==> src/rtl/mod_mem_lsu_split.sv <==
// Load/store unit: turns one load/store request into one or two aligned bus beats,
// shifting store data into byte lanes and extracting/extending load data.
module mod_mem_lsu_split #(
  parameter int XLEN             = 32,
  parameter bit SPLIT_MISALIGNED = 1'b1
) (
  input  logic              clk_i,
  input  logic              rst_i,
  input  logic              req_valid_i,
  output logic              req_ready_o,
  input  logic              req_store_i,
  input  logic [2:0]        funct3_i,
  input  logic [XLEN-1:0]   addr_i,
  input  logic [XLEN-1:0]   wdata_i,
  output logic              resp_valid_o,
  output logic [XLEN-1:0]   resp_rdata_o,
  output logic              resp_error_o,
  output logic              mem_req_o,
  output logic              mem_we_o,
  output logic [XLEN-1:0]   mem_addr_o,
  output logic [XLEN/8-1:0] mem_byteenable_o,
  output logic [XLEN-1:0]   mem_wdata_o,
  input  logic              mem_gnt_i,
  input  logic              mem_rvalid_i,
  input  logic [XLEN-1:0]   mem_rdata_i
);

  localparam int BE_WIDTH = XLEN / 8;
  localparam int OFFW     = $clog2(BE_WIDTH);
  localparam int BE2_W    = 2 * BE_WIDTH;

  typedef enum logic [2:0] {IDLE, REQ0, WAIT0, REQ1, WAIT1, RESP} state_t;

  state_t              r_state;
  state_t              w_next;

  logic                r_store;
  logic [2:0]          r_funct3;
  logic [OFFW-1:0]     r_off;
  logic [XLEN-1:0]     r_base;
  logic [BE2_W-1:0]    r_be2;
  logic [2*XLEN-1:0]   r_wdata2;
  logic                r_split;
  logic [XLEN-1:0]     r_rdata0;
  logic [XLEN-1:0]     r_resp_rdata;
  logic                r_resp_error;

  logic [OFFW-1:0]     w_in_off;
  logic [7:0]          w_in_mask8;
  logic [BE2_W-1:0]    w_in_be2;
  logic [2*XLEN-1:0]   w_in_wdata2;
  logic                w_in_split;
  logic                w_in_legal;
  logic                w_accept;
  logic                w_reject;

  logic [XLEN-1:0]     w_rd_lo;
  logic [XLEN-1:0]     w_rd_hi;
  logic [2*XLEN-1:0]   w_rd_cat;
  logic [XLEN-1:0]     w_rd_al;
  logic [6:0]          w_ext_sh;
  logic [XLEN-1:0]     w_rd_left;
  logic [XLEN-1:0]     w_load_val;

  // Geometry of the incoming request, decided before it is accepted
  assign w_in_off    = addr_i[OFFW-1:0];
  assign w_in_be2    = BE2_W'(w_in_mask8) << w_in_off;
  assign w_in_wdata2 = (2*XLEN)'(wdata_i) << {w_in_off, 3'b000};
  assign w_in_split  = |w_in_be2[BE2_W-1:BE_WIDTH];
  assign w_accept    = req_valid_i && (r_state == IDLE);
  assign w_reject    = !w_in_legal || (w_in_split && !SPLIT_MISALIGNED);

  always_comb begin
    w_in_mask8 = 8'h01;
    case (funct3_i[1:0])
      2'b00:   w_in_mask8 = 8'h01;
      2'b01:   w_in_mask8 = 8'h03;
      2'b10:   w_in_mask8 = 8'h0F;
      default: w_in_mask8 = 8'hFF;
    endcase
  end

  always_comb begin
    w_in_legal = 1'b0;
    if (req_store_i) begin
      case (funct3_i)
        3'b000, 3'b001, 3'b010: w_in_legal = 1'b1;
        3'b011:                 w_in_legal = (XLEN == 64);
        default:                w_in_legal = 1'b0;
      endcase
    end else begin
      case (funct3_i)
        3'b000, 3'b001, 3'b010, 3'b100, 3'b101: w_in_legal = 1'b1;
        3'b011, 3'b110:                         w_in_legal = (XLEN == 64);
        default:                                w_in_legal = 1'b0;
      endcase
    end
  end

  // Load data: the beat still on the bus is used directly so the result is ready on entry to RESP
  assign w_rd_lo   = (r_state == WAIT0) ? mem_rdata_i : r_rdata0;
  assign w_rd_hi   = (r_state == WAIT1) ? mem_rdata_i : '0;
  assign w_rd_cat  = {w_rd_hi, w_rd_lo} >> {r_off, 3'b000};
  assign w_rd_al   = w_rd_cat[XLEN-1:0];
  assign w_rd_left = w_rd_al << w_ext_sh;

  always_comb begin
    w_ext_sh = 7'd0;
    case (r_funct3[1:0])
      2'b00:   w_ext_sh = 7'(XLEN - 8);
      2'b01:   w_ext_sh = 7'(XLEN - 16);
      2'b10:   w_ext_sh = 7'(XLEN - 32);
      default: w_ext_sh = 7'd0;
    endcase
    w_load_val = r_funct3[2] ? (w_rd_left >> w_ext_sh)
                             : XLEN'($signed(w_rd_left) >>> w_ext_sh);
  end

  always_ff @(posedge clk_i or posedge rst_i) begin
    if (rst_i) r_state <= IDLE;
    else       r_state <= w_next;
  end

  always_comb begin
    w_next = r_state;
    case (r_state)
      IDLE:    if (req_valid_i) w_next = w_reject ? RESP : REQ0;
      REQ0:    if (mem_gnt_i) w_next = WAIT0;
      WAIT0:   if (mem_rvalid_i) w_next = r_split ? REQ1 : RESP;
      REQ1:    if (mem_gnt_i) w_next = WAIT1;
      WAIT1:   if (mem_rvalid_i) w_next = RESP;
      RESP:    w_next = IDLE;
      default: w_next = IDLE;
    endcase
  end

  always_ff @(posedge clk_i or posedge rst_i) begin
    if (rst_i) begin
      r_store      <= 1'b0;
      r_funct3     <= 3'b000;
      r_off        <= '0;
      r_base       <= '0;
      r_be2        <= '0;
      r_wdata2     <= '0;
      r_split      <= 1'b0;
      r_rdata0     <= '0;
      r_resp_rdata <= '0;
      r_resp_error <= 1'b0;
    end else begin
      if (w_accept) begin
        r_store  <= req_store_i;
        r_funct3 <= funct3_i;
        r_off    <= w_in_off;
        r_base   <= {addr_i[XLEN-1:OFFW], {OFFW{1'b0}}};
        r_be2    <= w_in_be2;
        r_wdata2 <= w_in_wdata2;
        r_split  <= w_in_split;
      end
      if (r_state == WAIT0 && mem_rvalid_i) r_rdata0 <= mem_rdata_i;
      if (w_next == RESP && r_state != RESP) begin
        r_resp_error <= (r_state == IDLE);
        r_resp_rdata <= (r_state == IDLE || r_store) ? '0 : w_load_val;
      end
    end
  end

  assign req_ready_o  = (r_state == IDLE);
  assign resp_valid_o = (r_state == RESP);
  assign resp_rdata_o = r_resp_rdata;
  assign resp_error_o = r_resp_error;

  // Bus outputs come straight from state so a reset drops the request without waiting for a clock
  always_comb begin
    mem_req_o        = 1'b0;
    mem_we_o         = 1'b0;
    mem_addr_o       = '0;
    mem_byteenable_o = '0;
    mem_wdata_o      = '0;
    if (r_state == REQ0) begin
      mem_req_o        = 1'b1;
      mem_we_o         = r_store;
      mem_addr_o       = r_base;
      mem_byteenable_o = r_be2[BE_WIDTH-1:0];
      mem_wdata_o      = r_wdata2[XLEN-1:0];
    end else if (r_state == REQ1) begin
      mem_req_o        = 1'b1;
      mem_we_o         = r_store;
      mem_addr_o       = r_base + XLEN'(BE_WIDTH);
      mem_byteenable_o = r_be2[BE2_W-1:BE_WIDTH];
      mem_wdata_o      = r_wdata2[2*XLEN-1:XLEN];
    end
  end

endmodule

==> config.mk <==
export PLATFORM = asap7
export DESIGN_NAME = mod_mem_lsu_split
export DESIGN_NICKNAME = d
export VERILOG_FILES = /design/src/rtl/mod_mem_lsu_split.sv
export SDC_FILE = /design/constraint.sdc
export NUM_CORES = 1
export LEC_CHECK = 0
export BUFFER_PORTS_ARGS = -buffer_cell BUFx2_ASAP7_75t_R
export CORE_UTILIZATION = 62
export CORNER = TC
export DETAILED_ROUTE_END_ITERATION = 12
export GPL_TIMING_DRIVEN = 0
export PLACE_DENSITY_LB_ADDON = 0.2
export SYNTH_ARGS = -nofsm -noshare
export SYNTH_HDL_FRONTEND = slang
export SYNTH_SLANG_ARGS = --single-unit
==> constraint.sdc <==
# times in ps, capacitances in fF
create_clock -name clk_i -period 1540 [get_ports clk_i]
set_input_delay 308 -clock clk_i [delete_from_list [all_inputs] [get_ports clk_i]]
set_output_delay 308 -clock clk_i [all_outputs]
set_load 5 [all_outputs]
* Word-level counts from Yosys, hierarchy flattened
Index checks and enable logic that the tools add are counted.
Storage, ports and cells: bits of input ports 105, output and inout port bits 105, register bits after elaboration 177
Cells by class: $add $sub $neg 1, reduce and logical (&&, ||, !) cells 11, equal/unequal tests 14, muxes and demuxes 27, shifts and indexed selects 6
Operator list (number):
- $mux 32 | 8
- $shl 32x5->64 | 1
- $shr 64x5->32 | 1
- $add 32x3->32 const B | 1
- $shl 32x7->32 | 1
- $shr 32x7->32 | 1
- $sshr 32x7->32 | 1
- $pmux 8 s3 | 1
- $mux 3 | 7
- $eq 3x3->1 const B | 5
- $pmux 3 s5 | 1
- $pmux 5 s2 | 1
- $eq 3x2->1 const B | 3
- $mux 4 | 2
- $shl 8x2->8 | 1
- $mux 1 | 7
- $eq 3x1->1 const B | 2
- $logic_not 3->1 | 2
- $reduce_or 5->1 | 1
- $eq 2x1->1 const B | 2
- $logic_not 2->1 | 2
- $reduce_or 4->1 | 1
- $logic_and 1x1->1 | 3
- $ne 3x3->1 const B | 1
- other kinds (3) | 3

* Logic depth before layout (Yosys ltp)
Gate-level depths: netlist of run 1.
word-level depth 9, mapped depth 10, mapped depth without buffers 7

* Least setup slack after synthesis of run 1
No wires, ideal clock.
path type flip-flop to output port, from register r_base[6], to output port mem_addr_o[27], buffers on the path 1, cell stages (with the launch flop) 8, data arrival time 335.1 ps, data required time 1232.0 ps, slack 896.9 ps, path through DFFASRHQNx1 OR4x1 OR4x1 OR4x1 BUFx6f OR2x2 OR3x1 AOI211x1
On the way: cells in the longest elaborated chain, start to end 3
RTL lines:
- from (decl) | line 40 | logic [XLEN-1:0] r_base;
- from (signal assigned) | line 154 | r_base <= {addr_i[XLEN-1:OFFW], {OFFW{1'b0}}};
- $add 32x3->32 | line 188 | mem_addr_o = r_base + XLEN'(BE_WIDTH);
- $mux 32 | line 185 | end else if (r_state == REQ1) begin
- $mux 32 | line 179 | if (r_state == REQ0) begin
- to (decl) | line 20 | output logic [XLEN-1:0] mem_addr_o,
Every way passes these cells.

* Final worst setup path of run 1
from register r_base[2], to output port mem_addr_o[20]
The elaborated chain is that of the path after synthesis.

==> flow_summary.ini, run 1 <==
[synthesis]
netlist_area_sq_um = 155
synth_comb_area_leader = compound AO/OA/AOI/OAI gates
yosys_warnings = 1
synthTopCellsByArea = DFFASRHQNx1 (41%), NAND2x1 (7.8%), OA21x2 (6.4%)
synth_adder_area_share = 0
synth-simple-area-share = 0.214
synth-seq-area-share = 0.410
netlist.area_leader.share = 0.410
ys_ff_latch = 168
avgSynthCellArea_sq_um = 0.135
synth_cell_types = 40
synth_xor_area_frac = 0.00620
yosysTopAreaCell = DFFASRHQNx1
netlist_instances = 1150
synth_compound_area_frac = 0.286
ys.flop_type = DFFASRHQNx1
ys_async_sr_fraction = 1.00

[final_layout]
fill_cells = 1307
final_cell_mix = BUFx2 (291), DFFASRHQNx1 (168), TIEHIx1 (168), NAND2x1 (138), INVx1 (116)
layout.nets = 1650
area_delta_synth_final_pct = 21.0
antenna_cells = 0
regArea_sq_um = 63.7
final_common_cell = BUFx2
instances_no_fill = 1673
layout-drive-gt1-share = 0.382
multi_input_area_sq_um = 78.6

[timing]
rsz0062_at_grt = no
report.final.slew_viol_count = 0
finalWorstPathRequiredPeriod_ps = 767
finalCritPeriodShare = 0.498
maxSlewHeadroom = 0.604
setup_ws_ps = 773
fin_skew_ps = 5.88
final-hold-violation-count = 0
finalSetupViolCount = 0
worst_pin_slew_ps = 127
max_freq_mhz = 1300
tns_ps = 0

[clock_network]
cts_root_buf = BUFx4
cts_setup_buffers = 0
clk_path_buf_depth = 2
clk_latency_ps = 86
cts_inserted_buffers = 17
cts_tree = done
cts_resized = 0
clk_transition_reported_paths_ps = 21
htreeDepth = 4
cts-hold-fix-buffers = 0
cts_sinks = 168

[floorplan]
die-area_sq_um = 318
initial_utilization = 0.629
die_h_um = 17.8
die_w_um = 17.8
fp-row-count = 58
io_pins = 210
core-area_sq_um = 247

[placed_design]
io_buffers = 205
globalplace.congestion = 0.652
dp_slack_ps = 868
post-dp-hpwl_um = 3230
dp_cells = 1642

[routing]
wl_per_cell_um = 2.49
wirelength_um = 4160
dr.pass1.iters = 4
drc = 0
ant_nets = 0
wl_m3_um = 2110
num_vias = 13400
wl_m2_um = 1230
dr.first_iter.drc_count = 439
dr_wl_m4_um = 650
via_per_inst = 8.02

[worst_hold_path]
hold_class = register to register

[global_route]
gr-usage-all-layers = 0.154
grt_overflow = 0
grt_pass1_vias = 12000
grt_first_pass_wirelength_um = 6280
grt_max_degree = 60

[critical_path]
cp-start-kind = register
cp_max_fo = 6
crit_path_end_kind = output pin
path_class = register to output pin
crit_required_ps = 1232
worstPathArrival_ps = 459

[status]
status = complete, no violations

[pwr]
power.density_nw_per_um2 = 4580
power.total_mw = 0.861
leakagePower_nw = 135
ir_drop_uv = 1960

[flow_run]
drv_cap = 0
[stage by stage]
| step | instance area (sq um) | hold WS (ps) | utilization |
|---|---|---|---|
| 2_1_floorplan | 163 | 55.0 | - |
| 3_3_place_gp | 181 | 56.8 | 0.733 |
| 3_5_place_dp | 182 | 58.4 | 0.738 |
| 4_1_cts | 188 | 57.8 | 0.761 |
| 5_1_grt | 188 | 59.3 | 0.761 |
| 6_report | 188 | 57.4 | 0.761 |
[layer usage]
metal | share of wire | global-route usage
M2 | 0.29 | 0.346
M3 | 0.51 | 0.326
M4 | 0.16 | 0.0430
M5 | 0.042 | 0.0395
M6 | 0.00048 | 0
M7 | 0 | 0
[registers in the layout (all words and copies together) (netlist names)]
signal,count
r_base,30
resp_error_o,1
r_be2,8
r_wdata2,56
r_store,1
r_off,2
r_rdata0,32
r_funct3,3
resp_rdata_o,32
r_state,3
[synthesized netlist by cell type (all sizes together) (18+ instances only)]
master     instances
INV              119
NOR2              18
OR4               18
BUF               99
AO32              29
OA21              98
OA211             66
OR2               18
OR3               39
AO221             43
AND2              50
AO21              95
AO22              23
AND3              64
DFFASRHQN        168
NAND2            138
[cell type report]
type | instances | area share
Multi-Input combinational cell | 762 | 0.418
Sequential cell | 168 | 0.339
Timing Repair Buffer | 208 | 0.0865
Buffer | 99 | 0.0408
Tie cell | 170 | 0.0396
Inverter | 119 | 0.0282
Tap cell | 116 | 0.0180
Clock buffer | 17 | 0.0179
Clock inverter | 14 | 0.0120
[logic make-up (layout without fill, tap and decap cells)]
kind of cell | after synthesis | after routing
AOI/OAI and AO/OA | 393 | 393
DFF | 168 | 168
other | 2 | 170
buffers and inverters | 218 | 457
and+or+nand+nor | 363 | 363
xor gates and xnor gates | 6 | 6
[worst paths after layout]
kind | to | depth (start not counted) | startpoint | slack, ps
max | mem_addr_o[20] | 7 | r_base[2] | 773
max in group asynchronous | r_base[20] | 4 | rst_i | 1185
min in group asynchronous | r_wdata2[52] | 2 | rst_i | 224
min reg2reg | r_wdata2[15] | 1 | r_wdata2[15] | 57
min | r_wdata2[15] | 1 | r_wdata2[15] | 57
max reg2reg | resp_rdata_o[31] | 9 | r_state[0] | 1152
[worst max-delay path, stage by stage (launching register included)]
cell and delay [ps]:
DFFASRHQNx1 84, OR4x1 63, OR2x2 41, OR3x1 39, OR5x1 60, XOR2x2 41, AND2x4 18, BUFx2 26
[power breakdown]
group          internal (mW)  switching [mW]  leakage [nW]
Sequential             0.211          0.0454          28.8
Combinational          0.225           0.273          99.8
Clock                 0.0508          0.0553          6.77
Total                  0.486           0.374           135
(Power assumes the default switching activity.)
==> inputs of run 2 (changes only) <==
--- a/config.mk
+++ b/config.mk
@@ -5,8 +5,9 @@
 export SDC_FILE = /design/constraint.sdc
 export NUM_CORES = 1
 export LEC_CHECK = 0
+export ABC_AREA = 1
 export BUFFER_PORTS_ARGS = -buffer_cell BUFx2_ASAP7_75t_R
-export CORE_UTILIZATION = 62
+export CORE_UTILIZATION = 52
 export CORNER = TC
 export DETAILED_ROUTE_END_ITERATION = 12
 export GPL_TIMING_DRIVEN = 0
==> constraint.sdc (replaced) <==
# times in ps, capacitances in fF
create_clock -name clk_i -period 677 [get_ports clk_i]
set_input_delay 135.4 -clock clk_i [delete_from_list [all_inputs] [get_ports clk_i]]
set_output_delay 135.4 -clock clk_i [all_outputs]
set_load 5 [all_outputs]
==> run 2 against run 1 <==
Compared with the run above: clock power up 140%; register-to-register slack got worse by 880 ps; global-route usage is 1.8 points lower; critical path type unchanged; highest routed layer is now M7.
==> flow_summary.ini, run 2 <==
[synthesis]
yosys_warnings = 1
synth-seq-area-share = 0.395
yosysMostFrequentCell = AO21x1
yosysTopAreaCell = DFFASRHQNx1
netlist_instances = 1267
avgSynthCellArea_sq_um = 0.127
synthTopCellsByArea = DFFASRHQNx1 (40%), AO21x1 (10%), NAND2x1 (6.9%)
netlist_area_sq_um = 161
netlist.area_leader.share = 0.395
ys.flop_type = DFFASRHQNx1
synth_cell_types = 35
ys_ff_latch = 168
ys_top_cells_by_count = AO21x1 (190), DFFASRHQNx1 (168), INVx1 (165)
ys_async_sr_fraction = 1.00

[final_layout]
fill_cells = 1755
layout.nets = 1769
largest_register_ffs = 56
final_cell_mix = BUFx2 (286), AO21x1 (190), DFFASRHQNx1 (168), TIEHIx1 (168), INVx1 (164)
area_delta_synth_final_pct = 20.5
antenna_cells = 0
fin_area_sq_um = 194
layout-drive-gt1-share = 0.282
utilization = 0.640
top_register = r_wdata2
final_common_cell = BUFx2

[critical_path]
path_buf_inv = 5
path_cells = BUFx3, INVx1, BUFx2, BUFx2, AND3x1, AND2x2, NAND2x1, NAND2x1, AND3x1, BUFx2
path_class = register to output pin
cpLargestDelayFamily = buffers and inverters
worstPathArrival_ps = 437
cp_slowest_cell = DFFASRHQNx1
crit_required_ps = 542
cp-start-kind = register
cpMostUsedCell = BUFx2
crit_path_end_kind = output pin
critical-path-max-stage-delay_ps = 56
cp_max_fo = 10

[timing]
finalWorstPathRequiredPeriod_ps = 573
max_freq_mhz = 1750
whs_ps = 58.0
finalCritPeriodShare = 0.846
finalSetupViolCount = 0
final-hold-violation-count = 0
fin_skew_ps = 5.95
worst_pin_slew_ps = 100
tns_ps = 0
maxSlewHeadroom = 0.686
rsz0062_at_grt = no
setup_ws_ps = 104
report.final.slew_viol_count = 0

[floorplan]
die_h_um = 19.6
die_w_um = 19.6
io_pins = 210
core-area_sq_um = 303
die-area_sq_um = 384
fp-row-count = 64
initial_utilization = 0.531

[pwr]
ir_drop_uv = 3080
leakagePower_nw = 137
power.density_nw_per_um2 = 9940

[clock_network]
cts_setup_buffers = 0
cts_inserted_buffers = 17
cts_tree = done
clk_path_buf_depth = 2
cts_sinks = 168
cts_resized = 0
htreeDepth = 4
clk_transition_reported_paths_ps = 19
cts-hold-fix-buffers = 0
cts_root_buf = BUFx4
clk_latency_ps = 87

[placed_design]
dp_slack_ps = 201
post-dp-hpwl_um = 3390
place_area_sq_um = 189
io_buffers = 207
globalplace.congestion = 0.657

[global_route]
gr-usage-all-layers = 0.136
grt_first_pass_wirelength_um = 6590
grt_pass1_vias = 12300
grt_max_degree = 57
grt_overflow = 0

[routing]
wl_m3_um = 2150
wirelength_um = 4320
dr.first_iter.drc_count = 320
dr.pass1.iters = 4
ant_nets = 0
num_vias = 13500
topRoutingLayerUsed = M7
wl_m2_um = 1450
dr_wl_m4_um = 547
drc = 0
wl_per_cell_um = 2.40
via_per_inst = 7.50

[status]
status = complete, no violations

[worst_hold_path]
hold_class = input pin to asynchronous set/reset pin

[flow_run]
drv_cap = 0
[run 2: cell count changes after synthesis, sizes merged, moves of 32 or more]
cell | previous run | this run
NOR2 | 18 | 98
AO21 | 95 | 190
OAI21 | 16 | 57
OA21 | 98 | 66
AOI21 | 9 | 85
OR3 | 39 | 5
OA211 | 66 | 4
AO221 | 43 | 2
INV | 119 | 167
[run 2: metrics by stage]
| stage | std cells | total power [mW] |
|---|---|---|
| finish | 1804 | 1.93 |
| global route | 1804 | 1.99 |
| CTS | 1804 | 1.93 |
| detailed placement | 1773 | 1.68 |
| global placement | 1770 | 1.67 |
| floorplan | 1435 | 1.46 |
[run 2: path summary, 6_finish.rpt]
path | cells past startpoint | endpoint | start | slack, ps
hold reg to reg | 1 | r_store | r_store | 64
setup / recovery | 10 | mem_addr_o[12] | r_state[1] | 104
min in group clk_i | 1 | r_store | r_store | 64
hold / removal | 2 | r_base[28] | rst_i | 58
max in group asynchronous | 4 | r_rdata0[28] | rst_i | 473
setup reg to reg | 11 | resp_rdata_o[23] | r_state[2] | 270
[run 2: power by group]
group          leakage, nW  total [mW]  internal (mW)  switching, mW
clock                 7.01       0.250          0.120          0.129
sequential            28.2       0.540          0.460         0.0805
combinational          102        1.14          0.448          0.693
total                  137        1.93           1.03          0.903
[run 2: routing by layer]
layer,up-vias,GRT usage
M1,4834,-
M2,7341,0.311
M3,1168,0.284
M4,165,0.0343
M5,8,0.0336
M6,6,0
M7,-,0.00249
[run 2: final cells by class]
cell class                 instances  area, sq um  share of cell area
buffer                            83         6.20              0.0319
tie                              170         7.44              0.0383
tap                              128         3.73              0.0192
sequential                       168         63.7               0.328
inverter                         167         7.39              0.0381
timing repair buffer             210         16.3              0.0839
multi-input combinational        847         83.8               0.432
clock inverter                    13         2.01              0.0104
clock buffer                      18         3.54              0.0183
[run 2: kinds of logic after synthesis]
family                 Yosys count  share of synthesized area
AOI/OAI and AO/OA              475                      0.312
other                            2                   0.000543
DFF                            168                      0.395
buffers and inverters          250                     0.0840
and+or+nand+nor                372                      0.209
==> inputs of run 3 (changes only) <==
==> constraint.sdc (replaced) <==
# times in ps, capacitances in fF
create_clock -name clk_i -period 490 [get_ports clk_i]
set_input_delay 98 -clock clk_i [delete_from_list [all_inputs] [get_ports clk_i]]
set_output_delay 98 -clock clk_i [all_outputs]
set_load 5 [all_outputs]
==> run 3 against run 2 <==
Compared with the run above: clock skew up 0.35 ps; count of clock-buffer cells in the layout is 6 higher; largest power group unchanged; total power is 40% higher.
==> flow_summary.ini, run 3 (same netlist as run 2, synthesis figures left out) <==
[routing]
wl_m2_um = 1430
via_per_inst = 7.33
dr.pass1.iters = 6
dr.first_iter.drc_count = 427
dr_wl_m4_um = 484
num_vias = 13300
wl_m3_um = 2170
ant_nets = 0
wl_per_cell_um = 2.35
wirelength_um = 4270
drc = 0

[clock_network]
cts_root_buf = BUFx4
cts_tree = done
cts_inserted_buffers = 17
cts_sinks = 168
clk_transition_reported_paths_ps = 17
clk_latency_ps = 89
htreeDepth = 4
clk_path_buf_depth = 2

[critical_path]
worstPathArrival_ps = 383
cpLargestDelayFamily = simple AND/OR/NAND/NOR gates
reg2reg_from = r_state[0]
r2r_cells = 10
cp_slowest_cell = DFFASRHQNx1
crit_path_end_kind = output pin
critical-path-max-stage-delay_ps = 56
path_cells = BUFx3, INVx3, BUFx6f, AND3x4, AND4x1, NAND2x1, NOR2x1, AO21x1, AOI21x1, BUFx3
cp_max_fo = 8
crit_required_ps = 392
cp-start-kind = register
cpMostUsedCell = BUFx3
crit_end = mem_addr_o[28]
r2r-end = resp_rdata_o[31]
critical_path_depth = 10
reg2reg_slack_ps = 76
path_buf_inv = 4
cp-startpoint = r_state[1]
path_class = register to output pin

[timing]
finalSetupViolCount = 0
setup_ws_ps = 8.53
final-hold-violation-count = 0
worst_pin_slew_ps = 143
finalCritPeriodShare = 0.983
whs_ps = 27.8
fin_skew_ps = 6.30
tns_ps = 0
finalWorstPathRequiredPeriod_ps = 481
report.final.slew_viol_count = 0
maxSlewHeadroom = 0.554
rsz0062_at_grt = yes
max_freq_mhz = 2080

[floorplan]
die_h_um = 19.6
die-area_sq_um = 384
core-area_sq_um = 303
initial_utilization = 0.531
die_w_um = 19.6
fp-row-count = 64
io_pins = 210

[final_layout]
final_common_cell = BUFx2
antenna_cells = 0
top_register = r_wdata2
largest_register_ffs = 56
utilization = 0.647
layout-drive-gt1-share = 0.291
instances_no_fill = 1816
final_cell_mix = BUFx2 (280), AO21x1 (190), DFFASRHQNx1 (168), TIEHIx1 (168), INVx1 (162)
area_delta_synth_final_pct = 21.7
layout.nets = 1780

[placed_design]
globalplace.congestion = 0.601
io_buffers = 207
post-dp-hpwl_um = 3330
dp_cells = 1772
dp_slack_ps = 49.8

[pwr]
leakagePower_nw = 140
power.density_nw_per_um2 = 13800
ir_drop_uv = 4240

[global_route]
grt_first_pass_wirelength_um = 6470
gr-usage-all-layers = 0.135
grt_overflow = 0
grt_pass1_vias = 12000
grt_max_degree = 74

[flow_run]
drv_cap = 0

[status]
status = complete, no violations

[worst_hold_path]
hold_class = input pin to asynchronous set/reset pin
==> run 3: final cells by class <==
class,count,area (sq um)
buffer,83,6.36
clock buffer,24,4.61
clock inverter,8,1.68
fill,1760,107
inverter,167,7.45
multi-input combinational,847,84.1
sequential,168,63.7
tap,128,3.73
tie,170,7.44
timing repair buffer,221,17.1
==> run 3: timing repair <==
action,in CTS,in global routing
pin swaps,0,5
gates resized for setup,11,8
endpoints found under the setup margin,49,13
hold buffers,0,0
setup buffers,4,8
==> run 3: through the flow <==
stage | power [mW] | instance area, sq um
5_1_grt | 2.79 | 196
2_1_floorplan | 2.02 | 169
4_1_cts | 2.69 | 195
6_report | 2.71 | 196
3_5_place_dp | 2.31 | 188
3_3_place_gp | 2.30 | 187
==> run 3: worst reg2reg max path: cells and delay by family (launching register included) <==
family / cells / stage delay (ps)
buffers and inverters: 2 / 65
AND/OR/NAND/NOR: 5 / 174
AO/OA/AOI/OAI: 3 / 75
flip-flops: 1 / 90
==> run 3: report_power, final <==
part / total (mW) / internal (mW) / switching (mW)
Clock: 0.372 / 0.203 / 0.169
Sequential: 0.744 / 0.636 / 0.109
Combinational: 1.59 / 0.632 / 0.959
Total: 2.71 / 1.47 / 1.24
==> run 3: worst min-delay path by stage <==
stage | slack (ps) | depth (start not counted) | to | startpoint
2_1_floorplan | 60 | 1 | r_store | r_store
4_1_cts | 26 | 2 | r_wdata2[33] | rst_i
5_1_grt | 22 | 2 | r_base[12] | addr_i[12]
3_5_place_dp | 65 | 1 | r_store | r_store
3_3_place_gp | 64 | 1 | r_store | r_store
6_report | 28 | 2 | r_wdata2[38] | rst_i
==> run 3: metal layers <==
metal / vias to the layer above / share of wire / global-route usage
M2: 7295 / 0.34 / 0.298
M7: - / 0 / 0
M6: 0 / 0 / 0
M1: 4857 / - / -
M4: 162 / 0.11 / 0.0356
M3: 993 / 0.51 / 0.283
M5: 0 / 0.043 / 0.0415
